<file path="src/rtl/decoder_onehot_hs.sv">
// Purpose: registered binary-to-one-hot decoder with valid/ready on both sides.
// Latency: code accepted at edge k is presented on d_out/d_valid after edge k,
//          held for HOLD_CYCLES beats; throughput one code per HOLD_CYCLES+1 cycles.
// Backpressure: d_ready low freezes d_out/d_valid indefinitely; in_ready is low
//               for the whole OUT phase and depends on state only.
//
// Ports:
//   clk, rst          clock, asynchronous active-high reset
//   in_valid/in_ready input handshake, in_code = SEL_W-bit binary code
//   in_par            even-parity bit over in_code (DECODER_PARITY_EN only)
//   d_out/d_valid     registered one-hot output word and its valid
//   d_ready           downstream accepts the current beat
//   busy              block is presenting beats
//   dec_cnt           8-bit wrapping count of good codes accepted
//   par_err           one-cycle pulse after a bad-parity code (DECODER_PARITY_EN only)
//
// Optional feature macro: DECODER_PARITY_EN (adds in_par/par_err and parity checking).

module decoder_onehot_hs #(
    parameter int SEL_W       = 2,
    parameter int HOLD_CYCLES = 1
) (
    input  logic                     clk,
    input  logic                     rst,
    input  logic                     in_valid,
    output logic                     in_ready,
    input  logic [SEL_W-1:0]         in_code,
`ifdef DECODER_PARITY_EN
    input  logic                     in_par,
    output logic                     par_err,
`endif
    output logic [(1<<SEL_W)-1:0]    d_out,
    output logic                     d_valid,
    input  logic                     d_ready,
    output logic                     busy,
    output logic [7:0]               dec_cnt
);

    localparam int OUT_W = 1 << SEL_W;
    // Beat counter holds HOLD_CYCLES-1 down to 0; keep at least one bit.
    localparam int BW    = ($clog2(HOLD_CYCLES + 1) > 1) ? $clog2(HOLD_CYCLES + 1) : 1;
    localparam logic [BW-1:0] LAST_BEAT = BW'(HOLD_CYCLES - 1);

    generate
        if (SEL_W < 1) begin : g_bad_sel_w
            $error("decoder_onehot_hs: SEL_W must be at least 1");
        end
        if (HOLD_CYCLES < 1) begin : g_bad_hold
            $error("decoder_onehot_hs: HOLD_CYCLES must be at least 1");
        end
    endgenerate

    typedef enum logic {
        IDLE = 1'b0,
        OUT  = 1'b1
    } state_t;

    state_t          state;
    logic [BW-1:0]   beat_cnt;
    logic            code_good;

    // A bad-parity code still completes the input handshake but is dropped.
`ifdef DECODER_PARITY_EN
    assign code_good = ~(^{in_code, in_par});
`else
    assign code_good = 1'b1;
`endif

    // Driven from state only: no path from in_valid or d_ready.
    assign in_ready = (state == IDLE);
    assign busy     = (state != IDLE);

    always_ff @(posedge clk or posedge rst) begin
        if (rst) begin
            state    <= IDLE;
            d_out    <= '0;
            d_valid  <= 1'b0;
            beat_cnt <= '0;
            dec_cnt  <= 8'd0;
`ifdef DECODER_PARITY_EN
            par_err  <= 1'b0;
`endif
        end else begin
`ifdef DECODER_PARITY_EN
            par_err <= 1'b0;
`endif
            unique case (state)
                IDLE: begin
                    if (in_valid) begin
                        if (code_good) begin
                            d_out    <= {{(OUT_W-1){1'b0}}, 1'b1} << in_code;
                            d_valid  <= 1'b1;
                            beat_cnt <= LAST_BEAT;
                            dec_cnt  <= dec_cnt + 8'd1;
                            state    <= OUT;
                        end else begin
`ifdef DECODER_PARITY_EN
                            par_err <= 1'b1;
`endif
                        end
                    end
                end
                OUT: begin
                    // d_valid is always 1 here, so d_ready alone completes a beat.
                    if (d_ready) begin
                        if (beat_cnt != '0) begin
                            beat_cnt <= beat_cnt - BW'(1);
                        end else begin
                            d_valid <= 1'b0;
                            d_out   <= '0;
                            state   <= IDLE;
                        end
                    end
                end
                default: state <= IDLE;
            endcase
        end
    end

endmodule

</file>
<file path="config.mk">
export PLATFORM = ihp-sg13g2
export DESIGN_NAME = decoder_onehot_hs
export DESIGN_NICKNAME = d
export VERILOG_FILES = /design/src/rtl/decoder_onehot_hs.sv
export SDC_FILE = /design/constraint.sdc
export NUM_CORES = 1
export LEC_CHECK = 0
export BUFFER_PORTS_ARGS = -buffer_cell sg13g2_buf_2
export CAP_MARGIN = 10
export CORE_AREA = 20 20 83 86
export CTS_BUF_LIST = sg13g2_buf_2 sg13g2_buf_4 sg13g2_buf_8
export CTS_CLUSTER_DIAMETER = 80
export DETAILED_ROUTE_END_ITERATION = 12
export DIE_AREA = 0 0 103 106
export PLACE_DENSITY = 0.47
export SYNTH_ARGS = -nofsm -noshare
export SYNTH_HDL_FRONTEND = slang
export SYNTH_SLANG_ARGS = --single-unit
</file>
<file path="constraint.sdc">
create_clock -name clk -period 2.21 [get_ports clk]
set_input_delay 0.3315 -clock clk [delete_from_list [all_inputs] [get_ports clk]]
set_output_delay 0.3315 -clock clk [all_outputs]
set_load 0.05 [all_outputs]
</file>
==> run summary, run 1 <==
Counting flops and latches in the post-synthesis netlist gives 14. Routability-driven placement finished with a final weighted congestion of 0.529. For the number of pins with negative max-slew slack in the final report, the log shows 0. The number of cell rows was 16; the detailed-router iteration count before antenna repair was 2. The final antenna diode count was 0; the post-detailed-route wirelength per cell was 24.4 µm. The layer with the highest usage after global routing was Metal2. At the end of the flow, the number of nets in the layout was 86.

A synthesized cell averages 20.1 µm². Clock-pin slew was measured on the worst setup and hold paths at 0.07 ns. The part of the total power dissipated in sequential elements was 57.5%; the maximum clock skew at final layout was 0.00119 ns.

The logs give 1.20 ns for the post-place setup slack and 0 for the number of setup buffers added after CTS. Type of element capturing the critical path: a primary output. Entering global routing, the biggest net connects 9 pins. The count of inserted tapcells was 0; the max-fanout violation count was 0.

At the pin with the least slew margin, the transition time is 0.225 ns. Synthesized area: 0.00109 mm². Once the floorplan was initialized, standard cells occupied 28.7% of the core. The power per standard cell area is 678 mW/mm². Across all setup checks in the final design, the least slack found is 1.25 ns. Combinational logic is responsible for 33.8% of the overall power. Post-cts resize count: 0.

The setup path with the least slack is of type register to primary output. The tightest min-delay check is of the register to register type. The number of port buffers is 20, and the maximum cell stage delay along the critical path is 0.25 ns. In this run switching power makes up 34.7% of total power. The run gives 0% as the Metal4 routing resource usage after global routing.

Synthesis produced a netlist with a net count of 60. The worst path required time is 1.88 ns. The first global-routing pass estimated 3030 µm of wire.

The largest buffer count on any clock path came out at 2. The tools report the library cell used as clock root buffer as sg13g2_buf_2. The run finished with clean final reports.

Global routing finished with a remaining overflow of 0. VDD sags by at most 0.00296 V. For this run, design rule violations remaining after detail routing come to 0. The logs give 1 for the H-tree depth reported by CTS and 14 for the number of sinks on the clock net. Static timing analysis puts the maximum clock frequency at 1040 MHz. For the number of hold buffers added after CTS, the log shows 0. The die span in x was 103 µm.

The run gives 16 as the number of distinct library cells after synthesis. The number of cells produced by synthesis is 54. The critical path contains buffers and inverters numbering 2 combined. The internal power component is 576 µW, and the final setup violation count is 0.

The run gives 0.00377 mm² as the core area. TritonCTS built the clock tree. The run gives 4.94% as the global routing usage on Metal3. In this run the power spent charging and discharging nets is 306 µW. The number of warnings issued by yosys is 1. Cells with a size suffix above 1 make up 32.1% of the layout. The clock latency on the worst-skew pair is 0.17 ns, and the placed wire-length estimate is 1530 µm.

For this run, the total global-route usage over all layers was measured as 2.73%. The largest delay contributor family on the critical path was flip-flops. In the routed layout, each cell is associated on average with a via count of 5.38.

The number of global-route vias before repair is 483, and the die span in y is 106 µm. The worst path arrival time was 0.63 ns. Max-cap violations in this run came to 0.

On the critical path, the stage with the largest delay is an instance of sg13g2_dfrbpq_1. The run gives 91.0% as the tightest slew margin relative to the limit. After detailed routing, the total wire length is 1910 µm.

The logs give 0 ns for the sum of negative setup slack and 18 for the starting DRC count in detailed routing. Share of the clock period used by the worst path after layout: 43.6%. The static power due to leakage was 0.157 µW. The critical path goes through inv_1, buf_2. Minimum clock period: 0.963 ns.

For the Metal2 global-route usage, the log shows 6.11%. The total power is 882 µW, and the area growth from synthesis to final layout is 19.9%. STA classifies the critical path startpoint as a register.

The count of endpoints failing hold in the final timing report came out at 0. In this run the count of I/O pins placed on the die edge is 21. Setup repair after global routing left no endpoint under its margin. The clock network accounts for 8.6% of the total power. The sequential share of the synthesized area is 63.2%. The floorplan step defined a die boundary enclosing 0.0109 mm². Along the worst path, the maximum fanout reaches 6. The tools report the initial antenna violation count as 0. The detailed router placed 420 vias in this run. Buffers inserted during clock tree synthesis total 3. In this run the remaining antenna-violating nets after routing total 0.
synthesized netlist by cell type:
master           count  share of area (%)
sg13g2_a21oi_1       1               0.84
sg13g2_dfrbpq_1     14                 63
sg13g2_inv_1         4                2.0
sg13g2_mux2_2        1                1.8
sg13g2_nand2_1       6                4.0
sg13g2_nand2b_1      4                3.3
sg13g2_nand2b_2      1                1.3
sg13g2_nand3_1       2                1.7
sg13g2_nand4_1       1                1.0
sg13g2_nor2_1        2                1.3
sg13g2_nor2b_1       1               0.84
sg13g2_nor3_1        3                2.5
sg13g2_nor4_1        2                2.0
sg13g2_o21ai_1       4                3.3
sg13g2_xnor2_1       4                5.4
sg13g2_xor2_1        4                5.4
metrics by stage:
stage | instance area [µm²] | hold slack [ns] | std cells | util, %
4_1_cts | 1300 | 0.292 | 78 | 34.5
6_report | 1300 | 0.284 | 78 | 34.5
5_1_grt | 1300 | 0.284 | 78 | 34.5
2_1_floorplan | 1090 | 0.404 | 54 | -
3_5_place_dp | 1270 | 0.270 | 75 | 33.8
3_3_place_gp | 1270 | 0.267 | 75 | 33.8
flip-flops by register name (all words and copies together), names as in the netlist:
name     flops
busy         1
d_valid      1
d_out        4
dec_cnt      8
power by group through the flow:
stage | combinational (µW) | clock [µW] | sequential (µW)
after floorplan | 75.5 | 0 | 647
final | 299 | 76.1 | 508
after global routing | 319 | 88.5 | 518
after detailed placement | 305 | 0 | 517
after global placement | 306 | 0 | 516
after CTS | 305 | 80.0 | 510
metal layers:
metal | wire length [µm] | vias to the layer above
Metal5 | 0 | -
Metal4 | 6 | 0
Metal2 | 910 | 179
Metal1 | - | 239
Metal3 | 989 | 2
final cells by class:
class	count	area, µm²
fillers	263	2470
flip-flops and latches	14	686
multi-input cells	36	377
repair buffers	21	189
clock buffers	3	27.2
inverters	4	21.8
worst paths after layout:
kind                            startpoint    endpoint  slack, ns  cells past startpoint
worst min-delay path            dec_cnt[7]  dec_cnt[7]       0.28                      1
worst min register to register  dec_cnt[7]  dec_cnt[7]       0.28                      1
min in group asynchronous              rst    d_out[0]       0.50                      2
worst max-delay path                  busy    in_ready       1.25                      2
worst max register to register        busy  dec_cnt[6]       1.31                      3
max in group asynchronous              rst  dec_cnt[3]       1.41                      3
layout by cell type (no fill, tap or decap):
cell	n
sg13g2_o21ai_1	4
sg13g2_nor2_1	2
sg13g2_xor2_1	4
sg13g2_nor2b_1	1
sg13g2_xnor2_1	4
sg13g2_nand3_1	2
sg13g2_a21oi_1	1
sg13g2_nand4_1	1
sg13g2_dfrbpq_1	14
sg13g2_nor4_1	2
sg13g2_buf_2	23
sg13g2_buf_1	1
sg13g2_nand2b_2	1
sg13g2_mux2_2	1
sg13g2_inv_1	4
sg13g2_nand2_1	6
sg13g2_nor3_1	3
sg13g2_nand2b_1	4
kinds of logic (layout without fill, tap and decap cells):
kind of cell	Yosys count	count (layout)	synth area share, %
AOI/OAI and AO/OA	5	5	4.18
DFF	14	14	63.2
xor gates and xnor gates	8	8	10.7
and+or+nand+nor	22	22	18.1
muxes	1	1	1.84
buffers and inverters	4	28	2.01
No activity file was read; power rests on OpenSTA's default activity.
==> run 2: changes to the inputs <==
--- a/config.mk
+++ b/config.mk
@@ -5,6 +5,7 @@
 export SDC_FILE = /design/constraint.sdc
 export NUM_CORES = 1
 export LEC_CHECK = 0
+export ABC_AREA = 1
 export BUFFER_PORTS_ARGS = -buffer_cell sg13g2_buf_2
 export CAP_MARGIN = 10
 export CORE_AREA = 20 20 83 86
==> constraint.sdc (replaced) <==
create_clock -name clk -period 0.9 [get_ports clk]
set_input_delay 0.135 -clock clk [delete_from_list [all_inputs] [get_ports clk]]
set_output_delay 0.135 -clock clk [all_outputs]
set_load 0.05 [all_outputs]
==> run 2 against run 1 <==
  * Power increased by 130%
  * Die area unchanged
  * Largest power group unchanged
  * Sequential share of layout area decreased by 2.8 points
  * Final area increased by 6.4%
  * Highest routed layer unchanged
  * Combinational power increased by 100%
  * Core utilization increased by 2.2 points
  * Clock-buffer cell count increased by 1
  * Register-to-register slack got worse by 1.3 ns
  * Wire length increased by 7.0%
  * Sequential power increased by 130%
  * Worst hold slack got worse by 0.19 ns
  * Global-route usage about the same
==> run summary, run 2 <==
The flow ran to the end, and the final reports show no timing, DRC or antenna violations. Counting every instance in the synthesized netlist gives 58. The initial antenna violation count was 0.

The clock reaches the later pin of the worst-skew pair after 0.18 ns. The tools report the detailed-router iteration count before antenna repair as 3. Global routing used 6.11% of the available Metal2 tracks. The first-pass GRT wire length came out at 3080 µm. The register with the most flip-flops in the layout has 8 of them. For this design the static power due to leakage is 0.155 µW.

The run gives 2 as the largest buffer count on any clock path. Most common library cell in the layout ignoring fill and taps: sg13g2_buf_2. Clock tree synthesis inserted a total of 3 buffers. The count of buffer and inverter cells on the critical path was 1; the total routed wirelength was 2040 µm. For this run, global-route usage on Metal3 was measured as 4.97%. The final antenna diode count is 0. Most repeated cell in the gate-level netlist after synthesis: sg13g2_dfrbpq_1.

The critical path is of the register to register type. Measured along the y axis, the die boundary spans 106 µm. Buffers placed on the I/O ports in this run total 20.

The run gives 0 as the count of inserted tapcells. Count of endpoints failing hold in the final timing report: 0. The tools report the number of pins with negative max-slew slack in the final report as 0. The slowest cell on the critical path is sg13g2_dfrbpq_2.

The worst path in the final design needs a cycle of 0.859 ns, including I/O delays and setup. Counting every net in the synthesized netlist gives 64. The critical path launch point type was a register. The commonest register cell after synthesis was sg13g2_dfrbpq_1. The final antenna-violating net count is 0.

At the pin with the least slew margin, the transition time is 0.166 ns. The routed length on Metal4 came out at 9 µm. The logs give 0 for the max-fanout violation count and 16 for the number of cell rows. The number of warnings issued by yosys was 1.

For this run, the register share of the synthesized area comes to 63.3%. Summed over all nets, wire length on Metal3 after detailed routing comes to 1060 µm. After detailed routing, the number of vias per cell comes to 5.25. After synthesis the netlist holds a flip-flop and latch count of 14. The initial utilization of the core area, before any placement, comes to 28.7%. Counting the fill cells in the layout gives 247.

The die covers 0.0109 mm². The tools report the number of nets at the end of the flow as 99. At the worst endpoint, the required time is 0.97 ns.

The share of the synthesized area in the top cell type is 63.3%, and the maximum fanout encountered on the critical timing path is 7. After synthesis the cells add up to 0.00108 mm². The number of distinct library cells after synthesis came out at 15. The number of global-route vias before repair came out at 499. sg13g2_dfrbpq_1 takes more of the synthesized area than any other cell.

The area growth from synthesis to final layout works out to 27.8%. Setup violations remaining at the end of the flow were counted as 0. By count the netlist is led by 14 x sg13g2_dfrbpq_1, 8 x sg13g2_inv_1, 8 x sg13g2_nand2_1. The routed length on Metal2 was 970 µm. The floorplan step set the die width to 103 µm. In this design, the stage delay of the slowest critical-path cell is 0.24 ns.

By area the synthesized netlist is led by sg13g2_dfrbpq_1 63%, sg13g2_nand2_1 5.4%, sg13g2_nand3_1 5.0%. The type of element capturing the critical path was a register. The library cells used most frequently in the layout, excluding fill and tap cells, are 25 x sg13g2_buf_2, 11 x sg13g2_dfrbpq_1, 9 x sg13g2_buf_1. The tools report the number of sinks on the clock net as 14. For the H-tree depth reported by CTS, the log shows 1. The global placer's final weighted congestion was 0.493. Final hold analysis gives a worst-case slack of 0.0936 ns. The layer with the highest usage after global routing was Metal2. The worst pin sits at a relative slew slack of 93.4%. After clock tree synthesis, the clock-pin slew on the worst setup and hold paths is 0.09 ns.

The class of the most critical hold timing path is input pin to register. The core region is 0.00377 mm². The placed wire-length estimate came out at 1540 µm. For this run, the top clock speed supported by timing is 1160 MHz. Maximum vdd drop: 0.0130 V. The total overflow left after global routing is 0.

For this run, design rule violations remaining after detail routing come to 0. The tool flagged a number of max-cap violations equal to 0. The largest registers in the layout are dec_cnt (8), d_out (4). The average instance in the mapped netlist occupies 18.7 µm². TritonCTS built the clock tree. For the number of top-level pins, the log shows 21. On the final layout, the worst clock skew is 0.0113 ns.

Maximum number of pins on one net before global-route repair: 9. Share of the clock period used by the worst path after layout: 95.4%. The power per standard cell area was 1440 mW/mm².

The post-route netlist has 33.7% of its cells at a drive strength greater than 1. Setup repair after global routing could not meet its margin everywhere. After clock tree synthesis, the flow added hold-fix buffers numbering 0.

The final core utilization is 36.7%. The post-detailed-route wirelength per cell is 22.2 µm. CTS placed an instance of sg13g2_buf_2 at the clock tree root.

Detailed routing inserted a total of 483 vias. The Metal4 routing resource usage after global routing is 0%. In this run, the number of DRC markers left after iteration 0 of detailed routing was 6.

More flip-flops sit in one register than any other, and that register is dec_cnt. The worst path arrival time is 0.93 ns, and the overall track demand over capacity in global routing is 2.74%. Walking the worst path, the cells encountered are inv_8, nand3_1, nor2_2, nand3_1, nand2_1, nand2_1.

The largest delay contributor family on the critical path was simple AND/OR/NAND/NOR gates.
run 2: layer usage:
layer   share of wire, %  vias to the layer above
Metal1                 -                      271
Metal2                48                      210
Metal3                52                        2
Metal4              0.44                        0
Metal5                 0                        -
run 2: what timing repair did:
action                                  CTS  global route
hold endpoints to repair                  0             0
endpoints found under the setup margin    0             4
gates resized for setup                   0             1
setup buffers                             0             6
run 2: cell type report:
type,instances,area (µm²),area share (%)
Clock buffer,4,36.3,2.62
Multi-Input combinational cell,35,339,24.5
Sequential cell,14,691,49.9
Inverter,9,61.7,4.46
Timing Repair Buffer,30,256,18.5
run 2: per-stage QoR:
| step | cells | total power, µW | instance area, µm² | setup WS [ns] | TNS [ns] |
|---|---|---|---|---|---|
| 4_1_cts | 86 | 1990 | 1340 | 0.00658 | 0 |
| 5_1_grt | 92 | 2080 | 1380 | -0.0661 | -0.163 |
| 3_3_place_gp | 82 | 1780 | 1300 | 0.0708 | 0 |
| 6_report | 92 | 1990 | 1380 | 0.0413 | 0 |
| 3_5_place_dp | 82 | 1790 | 1300 | 0.0387 | 0 |
| 2_1_floorplan | 58 | 1590 | 1090 | -0.0212 | -0.0416 |
run 2: final timing paths:
kind | depth (start not counted) | endpoint | slack, ns | from
worst min-delay path | 2 | busy | 0.09 | d_ready
max in group asynchronous | 3 | dec_cnt[1] | 0.52 | rst
worst min register to register | 1 | dec_cnt[2] | 0.30 | dec_cnt[2]
worst max-delay path | 6 | dec_cnt[6] | 0.04 | busy
worst max register to register | 6 | dec_cnt[6] | 0.04 | busy
min in group asynchronous | 3 | dec_cnt[7] | 0.31 | rst
run 2: cell families (layout without fill, tap and decap cells):
logic type	Yosys count	in the layout	synth area share, %
simple gates	22	22	17.4
buf+inv	9	43	5.70
flops	14	14	63.3
compound gates	9	9	8.21
xor+xnor	4	4	5.36
run 2: report_power, final:
group / switching, µW / internal, µW / total (µW)
Combinational: 408 / 191 / 600
Sequential: 106 / 1070 / 1180
Clock: 128 / 88.3 / 217
Total: 642 / 1350 / 1990
==> run 3: changes to the inputs <==
--- a/config.mk
+++ b/config.mk
@@ -9,7 +9,6 @@
 export BUFFER_PORTS_ARGS = -buffer_cell sg13g2_buf_2
 export CAP_MARGIN = 10
 export CORE_AREA = 20 20 83 86
-export CTS_BUF_LIST = sg13g2_buf_2 sg13g2_buf_4 sg13g2_buf_8
 export CTS_CLUSTER_DIAMETER = 80
 export DETAILED_ROUTE_END_ITERATION = 12
 export DIE_AREA = 0 0 103 106
==> run 3 against run 2 <==
  * Register-to-register slack hardly changed
  * Highest routed layer unchanged
  * Sequential share of layout area is 0.066 points higher
  * Setup slack better by 0.0023 ns
  * Critical path depth stayed put
  * Die area stayed put
  * Fmax is 0.27% higher
  * Sequential power hardly changed
  * Critical endpoint unchanged
  * Sequential cell count stayed put
  * Power is 0.61% lower
  * Worst hold slack better by 0.0052 ns
  * Final cell count stayed put
  * Largest power group unchanged
==> run summary, run 3 (synthesis gave the netlist of run 2 again) <==
The run finished with clean final reports. For the internal reg-to-reg setup slack, the log shows 0.04 ns. Counting flops per register, the top entry is dec_cnt.

After clock tree synthesis, the clock-pin slew on the worst setup and hold paths is 0.08 ns. Entering global routing, the biggest net connects 9 pins. The maximum vdd drop was 0.0130 V.

Slowest cell on the critical path: sg13g2_dfrbpq_2. The number of global-route vias before repair is 499, and the peak clock frequency supported by timing is 1170 MHz. The library cell used as clock root buffer was sg13g2_buf_2. The detailed router finished its first iteration with 8 violations. Routed length on Metal2: 955 µm. The number of flip-flops in the largest register works out to 8.

TritonCTS built the clock tree. The full die area was 0.0109 mm². For the remaining global-route overflow, the log shows 0. In this run the deepest clock path goes through 2 buffers. In the routed design, unresolved DRC markers number 0.

STA classifies the critical path startpoint as a register. Pin placement for this block handled 21 I/O pins. Port buffering added 20 buffers.

After layout, the worst setup slack is 0.0437 ns. The logs give 0.92 ns for the worst path arrival time and 92 for the final cell count without fillers. The maximum cell stage delay along the critical path works out to 0.23 ns. The logs give 0 for the max-fanout violation count and 82 for the total instance count after detailed placement.

Setup repair after global routing could not meet its margin everywhere. The first global-routing pass estimated 3050 µm of wire. From synthesis to final layout, the design area changed by 27.6%.

The run gives 0.18 ns as the clock latency on the worst-skew pair. The number of hold buffers added after CTS is 0. The logs give 0 for the initial antenna violation count and 0 for the count of inserted tapcells. The worst path required time was 0.97 ns; the die span in x was 103 µm.

In this run the worst path has a maximum fanout of 7. The global placer's final weighted congestion was 0.493. The number of sinks on the clock net was 14; the maximum clock skew at final layout was 0.00987 ns. The number of nets at the end of the flow was 99; the final antenna diode count was 0. Global routing used 2.66% of the available tracks across all layers.

Once layout is done, the placed cells without fillers occupy 0.00138 mm². The static power due to leakage came out at 0.155 µW. The detail route stage leaves a number of antenna-violating nets equal to 0. The logs give 16 for the number of cell rows and 3 for the number of buffers created by CTS. Once the floorplan was initialized, standard cells occupied 28.7% of the core.

The worst setup path is of the register to register kind. Dividing total power by cell area gives a power density of 1430 mW/mm². The die is 106 µm tall.

For the pin with the worst max-slew slack, the measured transition is 0.166 ns. The worst hold-check slack came out at 0.0988 ns. The max-cap check violation count is 0, and the tightest slew margin relative to the limit is 93.4%. The number of pins with negative max-slew slack in the final report is 0, and the routed length on Metal4 is 9 µm. In the finished design, the share of the clock period the worst path needs comes to 95.1%. The proportion of layout cells with a drive suffix above 1 was 32.6%; the count of endpoints failing hold in the final timing report was 0.

The H-tree depth reported by CTS was 1; the total power was 1980 µW. The post-detailed-route wirelength per cell is 22.0 µm. In this run the worst hold path is classified as input pin to register.

Total routed wirelength: 2020 µm. The library cell used most frequently in the layout, excluding fill and tap cells, is sg13g2_buf_2. The first detailed-routing pass took 3 iterations. The library cells used most frequently in the layout, excluding fill and tap cells, are 24 x sg13g2_buf_2, 11 x sg13g2_dfrbpq_1, 10 x sg13g2_buf_1. Minimum clock period: 0.856 ns. The worst setup path is captured at a register.

The instance area after placement came out at 0.00130 mm². The floorplan step defined a core boundary enclosing 0.00377 mm². The largest registers in the layout are dec_cnt (8), d_out (4). The critical path goes through inv_8, nand3_1, nor2_2, nand3_1, nand2_1, nand2_1. The final route contains 481 vias. Wire segments on Metal3 add up to 1060 µm in the final route. The final setup violation count came out at 0.

After detailed routing, the number of vias per cell comes to 5.23. Once detailed placement completed, the half-perimeter wirelength came to 1540 µm. The post-place setup slack came out at 0.0387 ns.
-- run 3: changes by cell type in the layout (fill, tap and decap cells not counted) --
cell,before,now
sg13g2_buf_1,9,10
sg13g2_buf_2,25,24
-- run 3: timing repair --
action                                  CTS  global route
setup buffers                             0             6
gates resized for setup                   0             1
endpoints found under the setup margin    0             4
-- run 3: cell type report --
cell class	instances	area, µm²
inverter	9	61.7
multi-input combinational	35	339
timing repair buffer	30	256
sequential	14	691
fill	247	2390
clock buffer	4	34.5
-- run 3: where the power goes --
part / total (µW) / switching (µW) / internal [µW]
clock: 204 / 125 / 79.5
combinational: 599 / 408 / 191
sequential: 1180 / 106 / 1070
total: 1980 / 639 / 1340
-- run 3: worst paths after layout --
| kind | from | endpoint | cells past startpoint |
|---|---|---|---|
| worst max-delay path | busy | dec_cnt[6] | 6 |
| worst min-delay path | d_ready | busy | 2 |
| worst max register to register | busy | dec_cnt[6] | 6 |
| worst min register to register | dec_cnt[2] | dec_cnt[2] | 1 |
| max in group asynchronous | rst | dec_cnt[1] | 3 |
| min in group asynchronous | rst | dec_cnt[7] | 3 |
-- run 3: per-stage QoR --
stage               utilization [%]  TNS, ns
floorplan                         -  -0.0416
global placement               34.5        0
detailed placement             34.5        0
CTS                            35.4        0
global route                   36.6   -0.139
finish                         36.6        0
-- run 3: worst max-delay path: cells and delay by family, from the launching register on --
kind	cells	cell delay (ns)
buffers and inverters	1	0.03
DFF	1	0.23
and+or+nand+nor	5	0.48
-- run 3: per-layer routing --
metal	vias up	share of wire (%)	track usage, %
Metal1	271	-	-
Metal2	208	47	5.75
Metal3	2	52	4.97
Metal4	0	0.45	0
Metal5	-	0	0
